## src/rtl/uart_reg_ctrl.sv

```systemverilog
// UART register file and sequencing controller: SR/CR/RXDR/TXDR, RX capture
// with overrun/parity flags, and the TX launch FSM that drives the tx_frontend.
module uart_reg_ctrl #(
  parameter logic [15:0] CLK_DIV_RESET = 16'd868,
  parameter logic        DS_RESET      = 1'b1
) (
  input  logic        clk_i,
  input  logic        rst_i,
  input  logic [7:0]  addr_i,
  input  logic        read_i,
  output logic [31:0] read_data_o,
  input  logic        write_i,
  input  logic [31:0] write_data_i,
  input  logic [10:0] rx_frame_i,
  input  logic        rx_parity_i,
  input  logic        rx_valid_i,
  output logic        tx_transmit_o,
  output logic [7:0]  tx_dr_o,
  input  logic        tx_done_i,
  output logic [15:0] cr_clk_div_o,
  output logic        cr_ds_o,
  output logic        cr_s_o,
  output logic [1:0]  cr_p_o
);

  localparam logic [1:0] REG_SR   = 2'd0;
  localparam logic [1:0] REG_CR   = 2'd1;
  localparam logic [1:0] REG_RXDR = 2'd2;
  localparam logic [1:0] REG_TXDR = 2'd3;

  typedef enum logic [1:0] {
    TX_IDLE,
    TX_LAUNCH,
    TX_BUSY
  } tx_state_t;

  tx_state_t tx_state;
  tx_state_t tx_next;
  logic      tx_launch;

  logic        rxne;
  logic        pe;
  logic        ovr;
  logic        txe;
  logic [7:0]  rxdr;
  logic [7:0]  txdr;
  logic [15:0] cr_clk_div;
  logic        cr_ds;
  logic        cr_s;
  logic [1:0]  cr_p;

  logic        addr_ok;
  logic [1:0]  reg_sel;
  logic        rd_rxdr;
  logic        wr_sr;
  logic        wr_cr;
  logic        wr_txdr;
  logic        rx_load;
  logic        rx_overrun;
  logic [7:0]  rx_byte;
  logic [31:0] rdata;
  logic        unused_bits;

  // Only the four word-aligned addresses in the low nibble map to registers.
  assign addr_ok = (addr_i[7:4] == 4'd0) && (addr_i[1:0] == 2'd0);
  assign reg_sel = addr_i[3:2];
  assign rd_rxdr = read_i  && addr_ok && (reg_sel == REG_RXDR);
  assign wr_sr   = write_i && addr_ok && (reg_sel == REG_SR);
  assign wr_cr   = write_i && addr_ok && (reg_sel == REG_CR);
  assign wr_txdr = write_i && addr_ok && (reg_sel == REG_TXDR);

  // TXE is exactly "no frame in flight", so it falls out of the FSM state.
  assign txe = (tx_state == TX_IDLE);

  // A frame is accepted when RXDR is empty or is being drained this cycle.
  assign rx_load    = rx_valid_i && (!rxne || rd_rxdr);
  assign rx_overrun = rx_valid_i && rxne && !rd_rxdr;
  assign rx_byte    = {rx_frame_i[7] & cr_ds, rx_frame_i[6:0]};

  assign unused_bits = ^{write_data_i[15:8], rx_frame_i[10:8]};

  always_comb begin
    rdata = 32'd0;
    if (addr_ok) begin
      case (reg_sel)
        REG_SR:   rdata = {28'd0, ovr, pe, txe, rxne};
        REG_CR:   rdata = {cr_clk_div, 11'd0, cr_ds, cr_s, cr_p, 1'b0};
        REG_RXDR: rdata = {24'd0, rxdr};
        REG_TXDR: rdata = {24'd0, txdr};
        default:  rdata = 32'd0;
      endcase
    end
  end

  always_comb begin
    tx_next   = tx_state;
    tx_launch = 1'b0;
    case (tx_state)
      TX_IDLE:   if (wr_txdr) tx_next = TX_LAUNCH;
      TX_LAUNCH: begin
        tx_launch = 1'b1;
        tx_next   = TX_BUSY;
      end
      TX_BUSY:   if (tx_done_i) tx_next = TX_IDLE;
      default:   tx_next = TX_IDLE;
    endcase
  end

  always_ff @(posedge clk_i) begin
    if (rst_i) begin
      tx_state      <= TX_IDLE;
      tx_transmit_o <= 1'b0;
      read_data_o   <= 32'd0;
      rxne          <= 1'b0;
      pe            <= 1'b0;
      ovr           <= 1'b0;
      rxdr          <= 8'd0;
      txdr          <= 8'd0;
      cr_clk_div    <= CLK_DIV_RESET;
      cr_ds         <= DS_RESET;
      cr_s          <= 1'b0;
      cr_p          <= 2'd0;
    end else begin
      tx_state      <= tx_next;
      tx_transmit_o <= tx_launch;

      if (read_i)
        read_data_o <= rdata;

      if (rx_load)
        rxdr <= rx_byte;
      if (rx_load)
        rxne <= 1'b1;
      else if (rd_rxdr)
        rxne <= 1'b0;

      // Set events win over a simultaneous write-1-to-clear.
      pe  <= (rx_load && rx_parity_i) || (pe && !(wr_sr && write_data_i[2]));
      ovr <= rx_overrun || (ovr && !(wr_sr && write_data_i[3]));

      if (wr_txdr && txe)
        txdr <= write_data_i[7:0];

      // Frame format is frozen while a frame is being launched or sent.
      if (wr_cr && txe) begin
        cr_clk_div <= write_data_i[31:16];
        cr_ds      <= write_data_i[4];
        cr_s       <= write_data_i[3];
        cr_p       <= write_data_i[2:1];
      end
    end
  end

  assign tx_dr_o      = txdr;
  assign cr_clk_div_o = cr_clk_div;
  assign cr_ds_o      = cr_ds;
  assign cr_s_o       = cr_s;
  assign cr_p_o       = cr_p;

endmodule

```

## config.mk

```make
export PLATFORM = ihp-sg13g2
export DESIGN_NAME = uart_reg_ctrl
export DESIGN_NICKNAME = d
export VERILOG_FILES = /design/src/rtl/uart_reg_ctrl.sv
export SDC_FILE = /design/constraint.sdc
export NUM_CORES = 1
export LEC_CHECK = 0
export ABC_AREA = 1
export CAP_MARGIN = 20
export CORE_AREA = 20 20 141 108
export DETAILED_ROUTE_END_ITERATION = 10
export DIE_AREA = 0 0 161 128
export DONT_BUFFER_PORTS = 1
export PLACE_DENSITY_LB_ADDON = 0.1
export SLEW_MARGIN = 15
export SYNTH_ARGS = -nofsm -noshare
export SYNTH_HDL_FRONTEND = slang
export SYNTH_SLANG_ARGS = --single-unit
```

## constraint.sdc

```tcl
create_clock -name clk_i -period 1.15 [get_ports clk_i]
set_clock_uncertainty 0.2 [all_clocks]
set_input_delay 0.1725 -clock clk_i [delete_from_list [all_inputs] [get_ports clk_i]]
set_output_delay 0.1725 -clock clk_i [all_outputs]
set_load 0.02 [all_outputs]
```

; ---- After elaboration in Yosys (flattened, before gate mapping)
; Cells that the tools add are included.
[word_totals]
reg_bits = 74
out_inout_bits = 61
wordCells = 58
[op_classes]
eq_ne = 7
mux = 8
bitwise = 1
n_reduce_logical = 30
[ops]
columns = operator, count
row1 = 32-bit case mux with 4 select lines, 1
row2 = 32-bit 2-to-1 mux, 1
row3 = 1-bit logical AND, 17
row4 = "2-bit == test, second input constant", 3
row5 = 2-bit zero test, 3
row6 = 2-bit case mux with 3 select lines, 1
row7 = "2-bit by 1-bit == test with 1-bit output, second input constant", 2
row8 = 1-bit zero test, 4
row9 = 4-bit zero test, 1
row10 = 2-bit 2-to-1 mux, 2
row11 = 1-bit logical OR, 3
row12 = 1-bit 2-to-1 mux, 3
row13 = "2-bit by 1-bit inequality test with 1-bit output, second input constant", 1
row14 = "2-bit inequality test, second input constant", 1
row15 = 2-bit AND reduction, 1
row16 = 2-bit nonzero test, 1
row17 = 1-bit AND, 1

; ---- Longest topological paths before layout
; Gate-level depths: netlist of the first run.
[logic_depth]
depth_word = 8
depth_mapped = 9
depth_no_buf = 8

; ---- Least setup slack after synthesis of the first run
; Ideal clock, no wire load.
[synth_path]
kind = in2reg
from = input addr_i[4]
to = register read_data_o[16]
setup_time_ps = 122
arrival_time_ps = 821
path_slack_ps = 6
path_stages = 8
path_buffers = 1
path_cell_list = nor2_1 nand2_1 nor2_1 nand2_1 nor2_2 buf_8 a22oi_1 nor2_1
[synth_between]
elab_chain_cells = 3
[synth_lines]
columns = element, line
row1 = start: declaration, 9  ; input logic [7:0] addr_i,
row2 = 4-bit zero test, 65  ; assign addr_ok = (addr_i[7:4] == 4'd0) && (addr_i[1:0] == 2'd0);
row3 = 1-bit logical AND, 65
row4 = 32-bit 2-to-1 mux, 84  ; if (addr_ok) begin
row5 = end signal: assignment, 128  ; read_data_o <= rdata;
row6 = end: declaration, 11  ; output logic [31:0] read_data_o,
; Every way passes these cells.
; A chain may end at the register's enable or synchronous reset.

; ---- Worst setup path after layout of the first run
[layout_path]
from = register tx_state[0]
to = register cr_clk_div[11] (netlist: cr_clk_div_o[11])
[layout_between]
elab_chain_cells = 2
[layout_lines]
columns = element, line
row1 = start: declaration, 37  ; tx_state_t tx_state;
row2 = start signal: assignment, 124  ; tx_state <= tx_next;
row3 = 2-bit zero test, 73  ; assign txe = (tx_state == TX_IDLE);
row4 = 1-bit logical AND, 145  ; if (wr_cr && txe) begin
row5 = end signal: assignment, 146  ; cr_clk_div <= write_data_i[31:16];
row6 = end: declaration, 47  ; logic [15:0] cr_clk_div;
; Every way passes these cells.

==> results of run 1 <==
[cells by family (layout without fill, tap and decap cells)]
kind of cell / Yosys count / in the layout / synth area share
AOI/OAI and AO/OA: 71 / 71 / 0.125
buffers and inverters: 59 / 147 / 0.0714
and+or+nand+nor: 147 / 147 / 0.212
other: 2 / 74 / 0.00264
DFF: 66 / 66 / 0.589
[flip-flops by register name (all words and copies together), names as in the netlist]
register       flops
tx_transmit_o      1
pe                 1
ovr                1
read_data_o       24
tx_dr_o            8
cr_clk_div_o      16
rxne               1
tx_state           2
rxdr               8
cr_p_o             2
cr_ds_o            1
cr_s_o             1
[through the flow]
stage,instances,area (sq um)
4_1_cts,502,7280
2_1_floorplan,417,6010
5_1_grt,505,7410
3_3_place_gp,436,6200
6_report,505,7410
3_5_place_dp,436,6200
[worst min path at each step]
stage          slack [ns]              end  cells past startpoint   startpoint
5_1_grt             -0.31  read_data_o[28]                      1        rst_i
4_1_cts             -0.30   read_data_o[0]                      1        rst_i
2_1_floorplan        0.05    tx_transmit_o                      1  tx_state[1]
3_3_place_gp         0.05             rxne                      1        rst_i
3_5_place_dp         0.05             rxne                      1        rst_i
6_report            -0.30  read_data_o[28]                      1        rst_i
[power breakdown]
| part | switching (mW) | internal, mW |
|---|---|---|
| logic | 0.136 | 0.114 |
| registers | 0.0167 | 3.11 |
| clock network | 0.693 | 1.08 |
[placed cells by master, fill, tap and decap left out, drive strengths merged, types with 3 or more instances in the layout]
| cell | instances |
|---|---|
| nor2 | 52 |
| o21ai | 16 |
| nand2b | 3 |
| tielo | 8 |
| buf | 67 |
| dlygate4sd3 | 33 |
| and2 | 3 |
| tiehi | 66 |
| inv | 47 |
| nor3 | 10 |
| nand2 | 54 |
| a22oi | 23 |
| nand3 | 21 |
| dfrbpq | 66 |
| a21oi | 32 |
[worst max-delay path, delay by kind of cell (launching register included)]
kind,cells,cell delay (ns)
buf+inv,3,0.22
simple gates,3,0.20
compound gates,2,0.19
flops,1,0.18
[what timing repair did]
item                                    in CTS  in global routing
endpoints found under the setup margin      21                 34
pin swaps                                    0                 11
setup buffers                                1                  3
resized for setup                            5                 21
hold endpoints to repair                    66                 36
[metal layers]
metal / routed length, um / share of wire / global-route usage
Metal5: 0 / 0 / 0
Metal4: 387 / 0.030 / 0.00228
Metal2: 6540 / 0.50 / 0.211
Metal3: 6050 / 0.47 / 0.139
[area by class of cell]
cell class / instances / area (sq um)
Tie cell: 74 / 537
Sequential cell: 66 / 3230
Clock inverter: 14 / 76.2
Inverter: 33 / 183
Timing Repair Buffer: 83 / 1080
Fill cell: 443 / 2610
Clock buffer: 17 / 392
Multi-Input combinational cell: 218 / 1910
==> impl_metrics.json, run 1 <==
{
  "viasPerCell": 5.32,
  "cts-root-buf": "buf_4",
  "hpwl_um": 9310,
  "core_sq_um": 10000,
  "synth-main-ff-cell": "dfrbpq_1",
  "hold_class": "in2reg",
  "cts_tree": "built",
  "pin_count": 119,
  "crit_slowest_cell": "dfrbpq_1",
  "avgSynthCellArea_sq_um": 15.9,
  "end_kind": "flip-flop",
  "hold_slack_ns": -0.299,
  "r2r-end": "cr_clk_div_o[11]",
  "worstSetupStartpointType": "flip-flop",
  "vias": 2685,
  "cp.arrival_ns": 1.12,
  "antenna_found_initial": 0,
  "p_per_area_nw_per_um2": 696,
  "routed_wl_um": 13000,
  "htreeDepth": 4,
  "fp.dieW_um": 161,
  "cpPeakStageDelay_ns": 0.18,
  "final_hold_viol_count": 35,
  "final_antenna_net_count": 0,
  "finalPower_mw": 5.16,
  "cts_hold_buf": 34,
  "grt.total_usage": 0.0855,
  "gr-total-overflow": 0,
  "finalCritPeriodShare": 0.969,
  "r2r_start": "tx_state[0]",
  "io_buffers": 0,
  "diodes": 0,
  "ys_top_cells_by_count": "dfrbpq_1, nand2_1, nor2_1",
  "tap_cells": 0,
  "yosys.area.top_type": "dfrbpq_1",
  "path_cells": "nor2_2 -> inv_2 -> nor2_2 -> nand2_2 -> buf_8 -> buf_8 -> o21ai_1 -> a21oi_1",
  "yosysSeqAreaShare": 0.589,
  "worstMarginPinSlew_ns": 0.236,
  "fin_setup_tns_ns": 0,
  "synth-warning-count": 1,
  "status": "finished, violations left",
  "final_util": 0.740,
  "grt_start_max_net_pins": 38,
  "leakagePower_nw": 212,
  "vdd_drop_max_v": 0.00819,
  "areaGrowthSynthToFinish_pct": 35.0,
  "first_iter_violations": 158,
  "synth.ff_latch_count": 66,
  "finalNetCount": 551,
  "drt-pass1-iter-count": 4,
  "clk_pin_slew_ns": 0.03,
  "rrSetupSlack_ns": 0.04,
  "crit_start": "tx_state[0]",
  "clk_path_buf_depth": 2,
  "endpoint": "cr_clk_div_o[11]",
  "remaining_drc_errors": 0,
  "pre_cts_ws_ns": -0.146,
  "post_drt_wl_per_cell_um": 25.7,
  "synthMostInstantiatedCell": "dfrbpq_1",
  "syn_inst": 345,
  "place.gp.congestion": 0.550,
  "failed_checks": "hold timing, fanout limit",
  "design.die.area_sq_um": 20600,
  "synth_top_area_share": 0.589,
  "fin_crit_ns": 1.11,
  "clock_latency_ns": 0.33,
  "cts.sink_count": 66,
  "critical_path_required_ns": 1.16,
  "path_max_fanout": 8,
  "num_rows": 22,
  "maxSlewViolCount": 0,
  "reg2reg_depth": 8,
  "synthTopCellsByArea": "dfrbpq_1, nand2_1, nor2_1, a21oi_1, a22oi_1",
  "grt_pass1_vias": 2804,
  "fanout_violations": 1,
  "die_y_um": 128,
  "grt_first_pass_wirelength_um": 19400,
  "setup_slack_ns": 0.0362,
  "numCtsBuffers": 17,
  "setup_viol": 0,
  "path_class": "reg2reg",
  "drive_gt1_frac": 0.109,
  "synth_cell_types": 22,
  "netlist_area_sq_um": 5490,
  "max_freq_mhz": 898,
  "initial_utilization": 0.548,
  "max_slew_margin": 0.906,
  "cap_viol_max_count": 0
}
Power figures use the tool's default switching activity.
==> run 2, diff against run 1 <==
--- a/config.mk
+++ b/config.mk
@@ -7,10 +7,12 @@
 export LEC_CHECK = 0
 export ABC_AREA = 1
 export CAP_MARGIN = 20
-export CORE_AREA = 20 20 141 108
+export CORE_AREA = 20 20 125 118
+export CTS_BUF_LIST = sg13g2_buf_8
 export DETAILED_ROUTE_END_ITERATION = 10
-export DIE_AREA = 0 0 161 128
+export DIE_AREA = 0 0 145 138
 export DONT_BUFFER_PORTS = 1
+export GPL_ROUTABILITY_DRIVEN = 0
 export PLACE_DENSITY_LB_ADDON = 0.1
 export SLEW_MARGIN = 15
 export SYNTH_ARGS = -nofsm -noshare
==> impl_metrics.json, run 2 (synthesis results as in run 1) <==
{
  "status": "finished, violations left",
  "failed_checks": "hold timing, fanout limit, setup timing",
  "leakagePower_nw": 204,
  "path_class": "reg2reg",
  "worstMarginPinSlew_ns": 0.223,
  "cts_tree": "built",
  "setup_viol": 1,
  "fillers": 424,
  "pin_count": 119,
  "setup_slack_ns": -0.00695,
  "clk_path_buf_depth": 2,
  "core_sq_um": 9890,
  "end_kind": "flip-flop",
  "max_slew_margin": 0.911,
  "min_from": "rst_i",
  "cts.sink_count": 66,
  "top_register": "read_data_o",
  "crit_start": "tx_state[1]",
  "r2r_start": "tx_state[1]",
  "final_cell_mix": "tiehi, dfrbpq_1, inv_1, nor2_1, nand2_1",
  "design.die.area_sq_um": 20000,
  "rsz0062_at_grt": "yes",
  "grt_pass1_vias": 2761,
  "cts-root-buf": "buf_8",
  "cpPeakStageDelay_ns": 0.18,
  "cap_viol_max_count": 0,
  "final_antenna_net_count": 0,
  "remaining_drc_errors": 0,
  "wl_metal3_um": 5510,
  "cp.arrival_ns": 1.05,
  "io_buffers": 0,
  "layout_commonest_cell": "tiehi",
  "fanout_violations": 1,
  "fin_crit_ns": 1.16,
  "tap_cells": 0,
  "path_common_cell": "nor2_2",
  "cts_hold_buf": 32,
  "hold_class": "in2reg",
  "fp.dieW_um": 145,
  "first_iter_violations": 150,
  "hpwl_um": 9140,
  "top_layer_used": "Metal4",
  "metal2Wirelength_um": 6760,
  "max_freq_mhz": 864,
  "worstSetupStartpointType": "flip-flop",
  "post_drt_wl_per_cell_um": 24.8,
  "critical_path_required_ns": 1.05,
  "p_per_area_nw_per_um2": 688,
  "pre_cts_ws_ns": -0.252,
  "placed_cell_area_sq_um": 6270,
  "path_delay_family": "buffers and inverters",
  "wl_metal4_um": 181,
  "die_y_um": 138,
  "maxSlewViolCount": 0,
  "hold_slack_ns": -0.194,
  "crit_slowest_cell": "dfrbpq_2",
  "fin_area_sq_um": 7470,
  "num_rows": 25,
  "initial_utilization": 0.555,
  "critPathBufInv": 3,
  "vias": 2640,
  "grt.total_usage": 0.0854,
  "final_hold_viol_count": 35,
  "viasPerCell": 5.27,
  "largest_reg_flops": 24,
  "antenna_found_initial": 0,
  "vdd_drop_max_v": 0.00927,
  "grt_first_pass_wirelength_um": 18900,
  "diodes": 0,
  "drt-pass1-iter-count": 4,
  "finalCritPeriodShare": 1.01,
  "clock_latency_ns": 0.22,
  "grt_start_max_net_pins": 38,
  "htreeDepth": 4,
  "gr-total-overflow": 0,
  "areaGrowthSynthToFinish_pct": 36.0,
  "numCtsBuffers": 17,
  "path_max_fanout": 7,
  "routed_wl_um": 12400,
  "drive_gt1_frac": 0.130,
  "clk_pin_slew_ns": 0.03,
  "finalNetCount": 547,
  "path_cells": "nor2_2 -> inv_2 -> nor2_2 -> nand2_2 -> buf_4 -> buf_1 -> o21ai_1 -> a21oi_1",
  "finalPower_mw": 5.14
}
==> run 2: changes by cell type in the layout (fill, tap and decap cells not counted), moves of 2 or more <==
cell / change
buf_1: -4
buf_16: +2
nand2_1: -9
nand2_2: +9
==> run 2: final timing paths <==
kind | to | slack (ns) | depth (start not counted)
worst max register to register | cr_clk_div_o[15] | -0.007 | 8
worst min-delay path | pe | -0.19 | 1
worst min register to register | rxdr[0] | 0.10 | 2
worst max-delay path | cr_clk_div_o[15] | -0.007 | 8
==> run 2: per-layer routing <==
metal | track usage | vias to the layer above
Metal1 | - | 1405
Metal2 | 0.217 | 1195
Metal3 | 0.135 | 40
Metal4 | 0 | 0
Metal5 | 0 | -
==> run 2: metrics by stage <==
step	setup TNS (ns)	util	cells
final	-0.00695	0.756	501
after CTS	0	0.740	500
after detailed placement	-5.76	0.634	435
after floorplan	0	-	417
after global placement	-2.45	0.633	434
after global routing	-0.406	0.756	501
==> run 2: layout make-up <==
cell class | instances | area [sq um] | share of cell area
clock buffers | 17 | 401 | 0.0537
clock inverters | 14 | 76.2 | 0.0102
inverters | 33 | 187 | 0.0250
multi-input cells | 218 | 1940 | 0.260
flip-flops and latches | 66 | 3240 | 0.433
tie cells | 74 | 537 | 0.0719
repair buffers | 79 | 1100 | 0.147
==> run 2: timing repair <==
action / 4_1_cts / 5_1_grt
endpoints found under the hold margin: 65 / 35
gates resized for setup: 8 / 26
setup buffers: 2 / 1
pin swaps: 3 / 7
setup endpoints to repair: 13 / 30
==> run 2: where the power goes <==
group,internal [mW],switching (mW)
clock,1.11,0.651
sequential,3.12,0.0142
combinational,0.111,0.136
==> run 3, diff against run 2 <==
--- a/config.mk
+++ b/config.mk
@@ -5,12 +5,11 @@
 export SDC_FILE = /design/constraint.sdc
 export NUM_CORES = 1
 export LEC_CHECK = 0
-export ABC_AREA = 1
 export CAP_MARGIN = 20
-export CORE_AREA = 20 20 125 118
+export CORE_AREA = 20 20 122 125
 export CTS_BUF_LIST = sg13g2_buf_8
 export DETAILED_ROUTE_END_ITERATION = 10
-export DIE_AREA = 0 0 145 138
+export DIE_AREA = 0 0 142 145
 export DONT_BUFFER_PORTS = 1
 export GPL_ROUTABILITY_DRIVEN = 0
 export PLACE_DENSITY_LB_ADDON = 0.1
==> impl_metrics.json, run 3 <==
{
  "status": "finished, violations left",
  "failed_checks": "hold timing, fanout limit",
  "setup_viol": 0,
  "finalCritPeriodShare": 0.997,
  "grt.total_usage": 0.0875,
  "max_freq_mhz": 873,
  "top_register": "read_data_o",
  "rsz0062_at_grt": "yes",
  "critPathBufInv": 1,
  "largest_reg_flops": 24,
  "drt-pass1-iter-count": 4,
  "synth_cell_types": 33,
  "path_class": "reg2reg",
  "maxSlewViolCount": 0,
  "path_delay_family": "buffers and inverters",
  "synth.ff_latch_count": 66,
  "avgSynthCellArea_sq_um": 17.9,
  "cts_tree": "built",
  "grt_start_max_net_pins": 69,
  "die_y_um": 145,
  "multi_input_comb_area_sq_um": 2190,
  "worstMarginPinSlew_ns": 0.187,
  "first_iter_violations": 165,
  "htreeDepth": 4,
  "synth-main-ff-cell": "dfrbpq_1",
  "fin_area_sq_um": 7950,
  "finalPower_mw": 5.24,
  "cpPeakStageDelay_ns": 0.39,
  "p_per_area_nw_per_um2": 659,
  "post_drt_wl_per_cell_um": 28.9,
  "synthMostInstantiatedCell": "dfrbpq_1",
  "placed_cell_area_sq_um": 6520,
  "drive_gt1_frac": 0.109,
  "ys_top_cells_by_count": "dfrbpq_1, nand3_1, a21oi_1",
  "synth-warning-count": 1,
  "design.die.area_sq_um": 20600,
  "fanout_violations": 2,
  "core_sq_um": 10400,
  "cap_viol_max_count": 0,
  "crit_slowest_cell": "dlygate4sd3_1",
  "yosys.area.top_type": "dfrbpq_1",
  "yosysSeqAreaShare": 0.564,
  "finalNetCount": 531,
  "remaining_drc_errors": 0,
  "pin_count": 119,
  "vdd_drop_max_v": 0.00593,
  "syn_inst": 320,
  "final_cell_mix": "tiehi, dfrbpq_1, dlygate4sd3_1",
  "leakagePower_nw": 217,
  "final_antenna_net_count": 0,
  "diodes": 0,
  "tap_cells": 0,
  "cp.arrival_ns": 1.05,
  "fin_crit_ns": 1.15,
  "fillers": 420,
  "path_max_fanout": 3,
  "hold_class": "in2reg",
  "worstSetupStartpointType": "flip-flop",
  "areaGrowthSynthToFinish_pct": 38.7,
  "numCtsBuffers": 17,
  "clock_latency_ns": 0.23,
  "grt_pass1_vias": 2687,
  "antenna_found_initial": 0,
  "end_kind": "flip-flop",
  "vias": 2788,
  "cts-root-buf": "buf_8",
  "critical_path_required_ns": 1.05,
  "synthTopCellsByArea": "dfrbpq_1, nand3_1, a21oi_1, o21ai_1, mux2_1",
  "num_rows": 27,
  "regArea_sq_um": 3240,
  "hpwl_um": 9610,
  "layout_commonest_cell": "tiehi",
  "io_buffers": 0,
  "routed_wl_um": 14000,
  "netlist_area_sq_um": 5740,
  "final_util": 0.766,
  "gr-total-overflow": 0,
  "clk_pin_slew_ns": 0.03,
  "initial_utilization": 0.552,
  "hold_slack_ns": -0.00965,
  "clk_path_buf_depth": 2,
  "grt_first_pass_wirelength_um": 19400,
  "final_hold_viol_count": 3,
  "path_cells": "nor2_1 -> nand2_1 -> a21oi_2 -> dlygate4sd3_1",
  "fin_setup_tns_ns": 0,
  "max_slew_margin": 0.926,
  "cts.sink_count": 66,
  "synth_top_area_share": 0.564,
  "viasPerCell": 5.75,
  "fp.dieW_um": 142
}
-- run 3: tightest hold or removal path, delay by kind of cell --
family	cells	cell delay, ns
AOI/OAI and AO/OA	1	0.05
buffers and inverters	1	0.08
and+or+nand+nor	2	0.07
-- run 3: area by class of cell --
class                   count  share of cell area
flip-flops and latches     66               0.407
inverters                   4             0.00297
multi-input cells         213               0.275
clock buffers              17              0.0504
repair buffers             97               0.187
clock inverters            14             0.00958
tie cells                  74              0.0675
-- run 3: kinds of logic after synthesis --
family,after synthesis,synth area share
AO/OA/AOI/OAI,83,0.139
multiplexers,15,0.0579
other,2,0.00253
flip-flops,66,0.564
buffers and inverters,39,0.0554
AND/OR/NAND/NOR,115,0.181
-- run 3: path summary, 6_finish.rpt --
check	startpoint	end	slack, ns	cells after the start
setup / recovery	tx_state[0]	tx_state[1]	0.004	4
hold reg to reg	pe	pe	0.15	3
setup reg to reg	tx_state[0]	tx_state[1]	0.004	4
hold / removal	addr_i[3]	cr_clk_div_o[15]	-0.01	4
-- run 3: layer usage --
layer	track usage	vias to the layer above	wire (um)
Metal4	0	0	371
Metal1	-	1431	-
Metal3	0.129	65	5750
Metal5	0	-	0
Metal2	0.233	1292	7880
-- run 3: per-stage QoR --
| stage | setup slack [ns] | cells |
|---|---|---|
| after floorplan | -0.126 | 392 |
| after global placement | -0.126 | 399 |
| after detailed placement | -0.145 | 399 |
| after CTS | 0.0330 | 459 |
| after global routing | -0.0355 | 485 |
| final | 0.00387 | 485 |
-- run 3: repair_timing --
action,in CTS,in global routing
setup endpoints to repair,4,26
pin swaps,0,11
hold endpoints to repair,66,48
hold buffers,29,23
gates resized for setup,1,6
setup buffers,0,3
-- run 3: power breakdown --
group	switching [mW]	internal (mW)	total (mW)
Sequential	0.0103	3.11	3.12
Combinational	0.144	0.188	0.332
Clock	0.677	1.11	1.79
Total	0.832	4.41	5.24
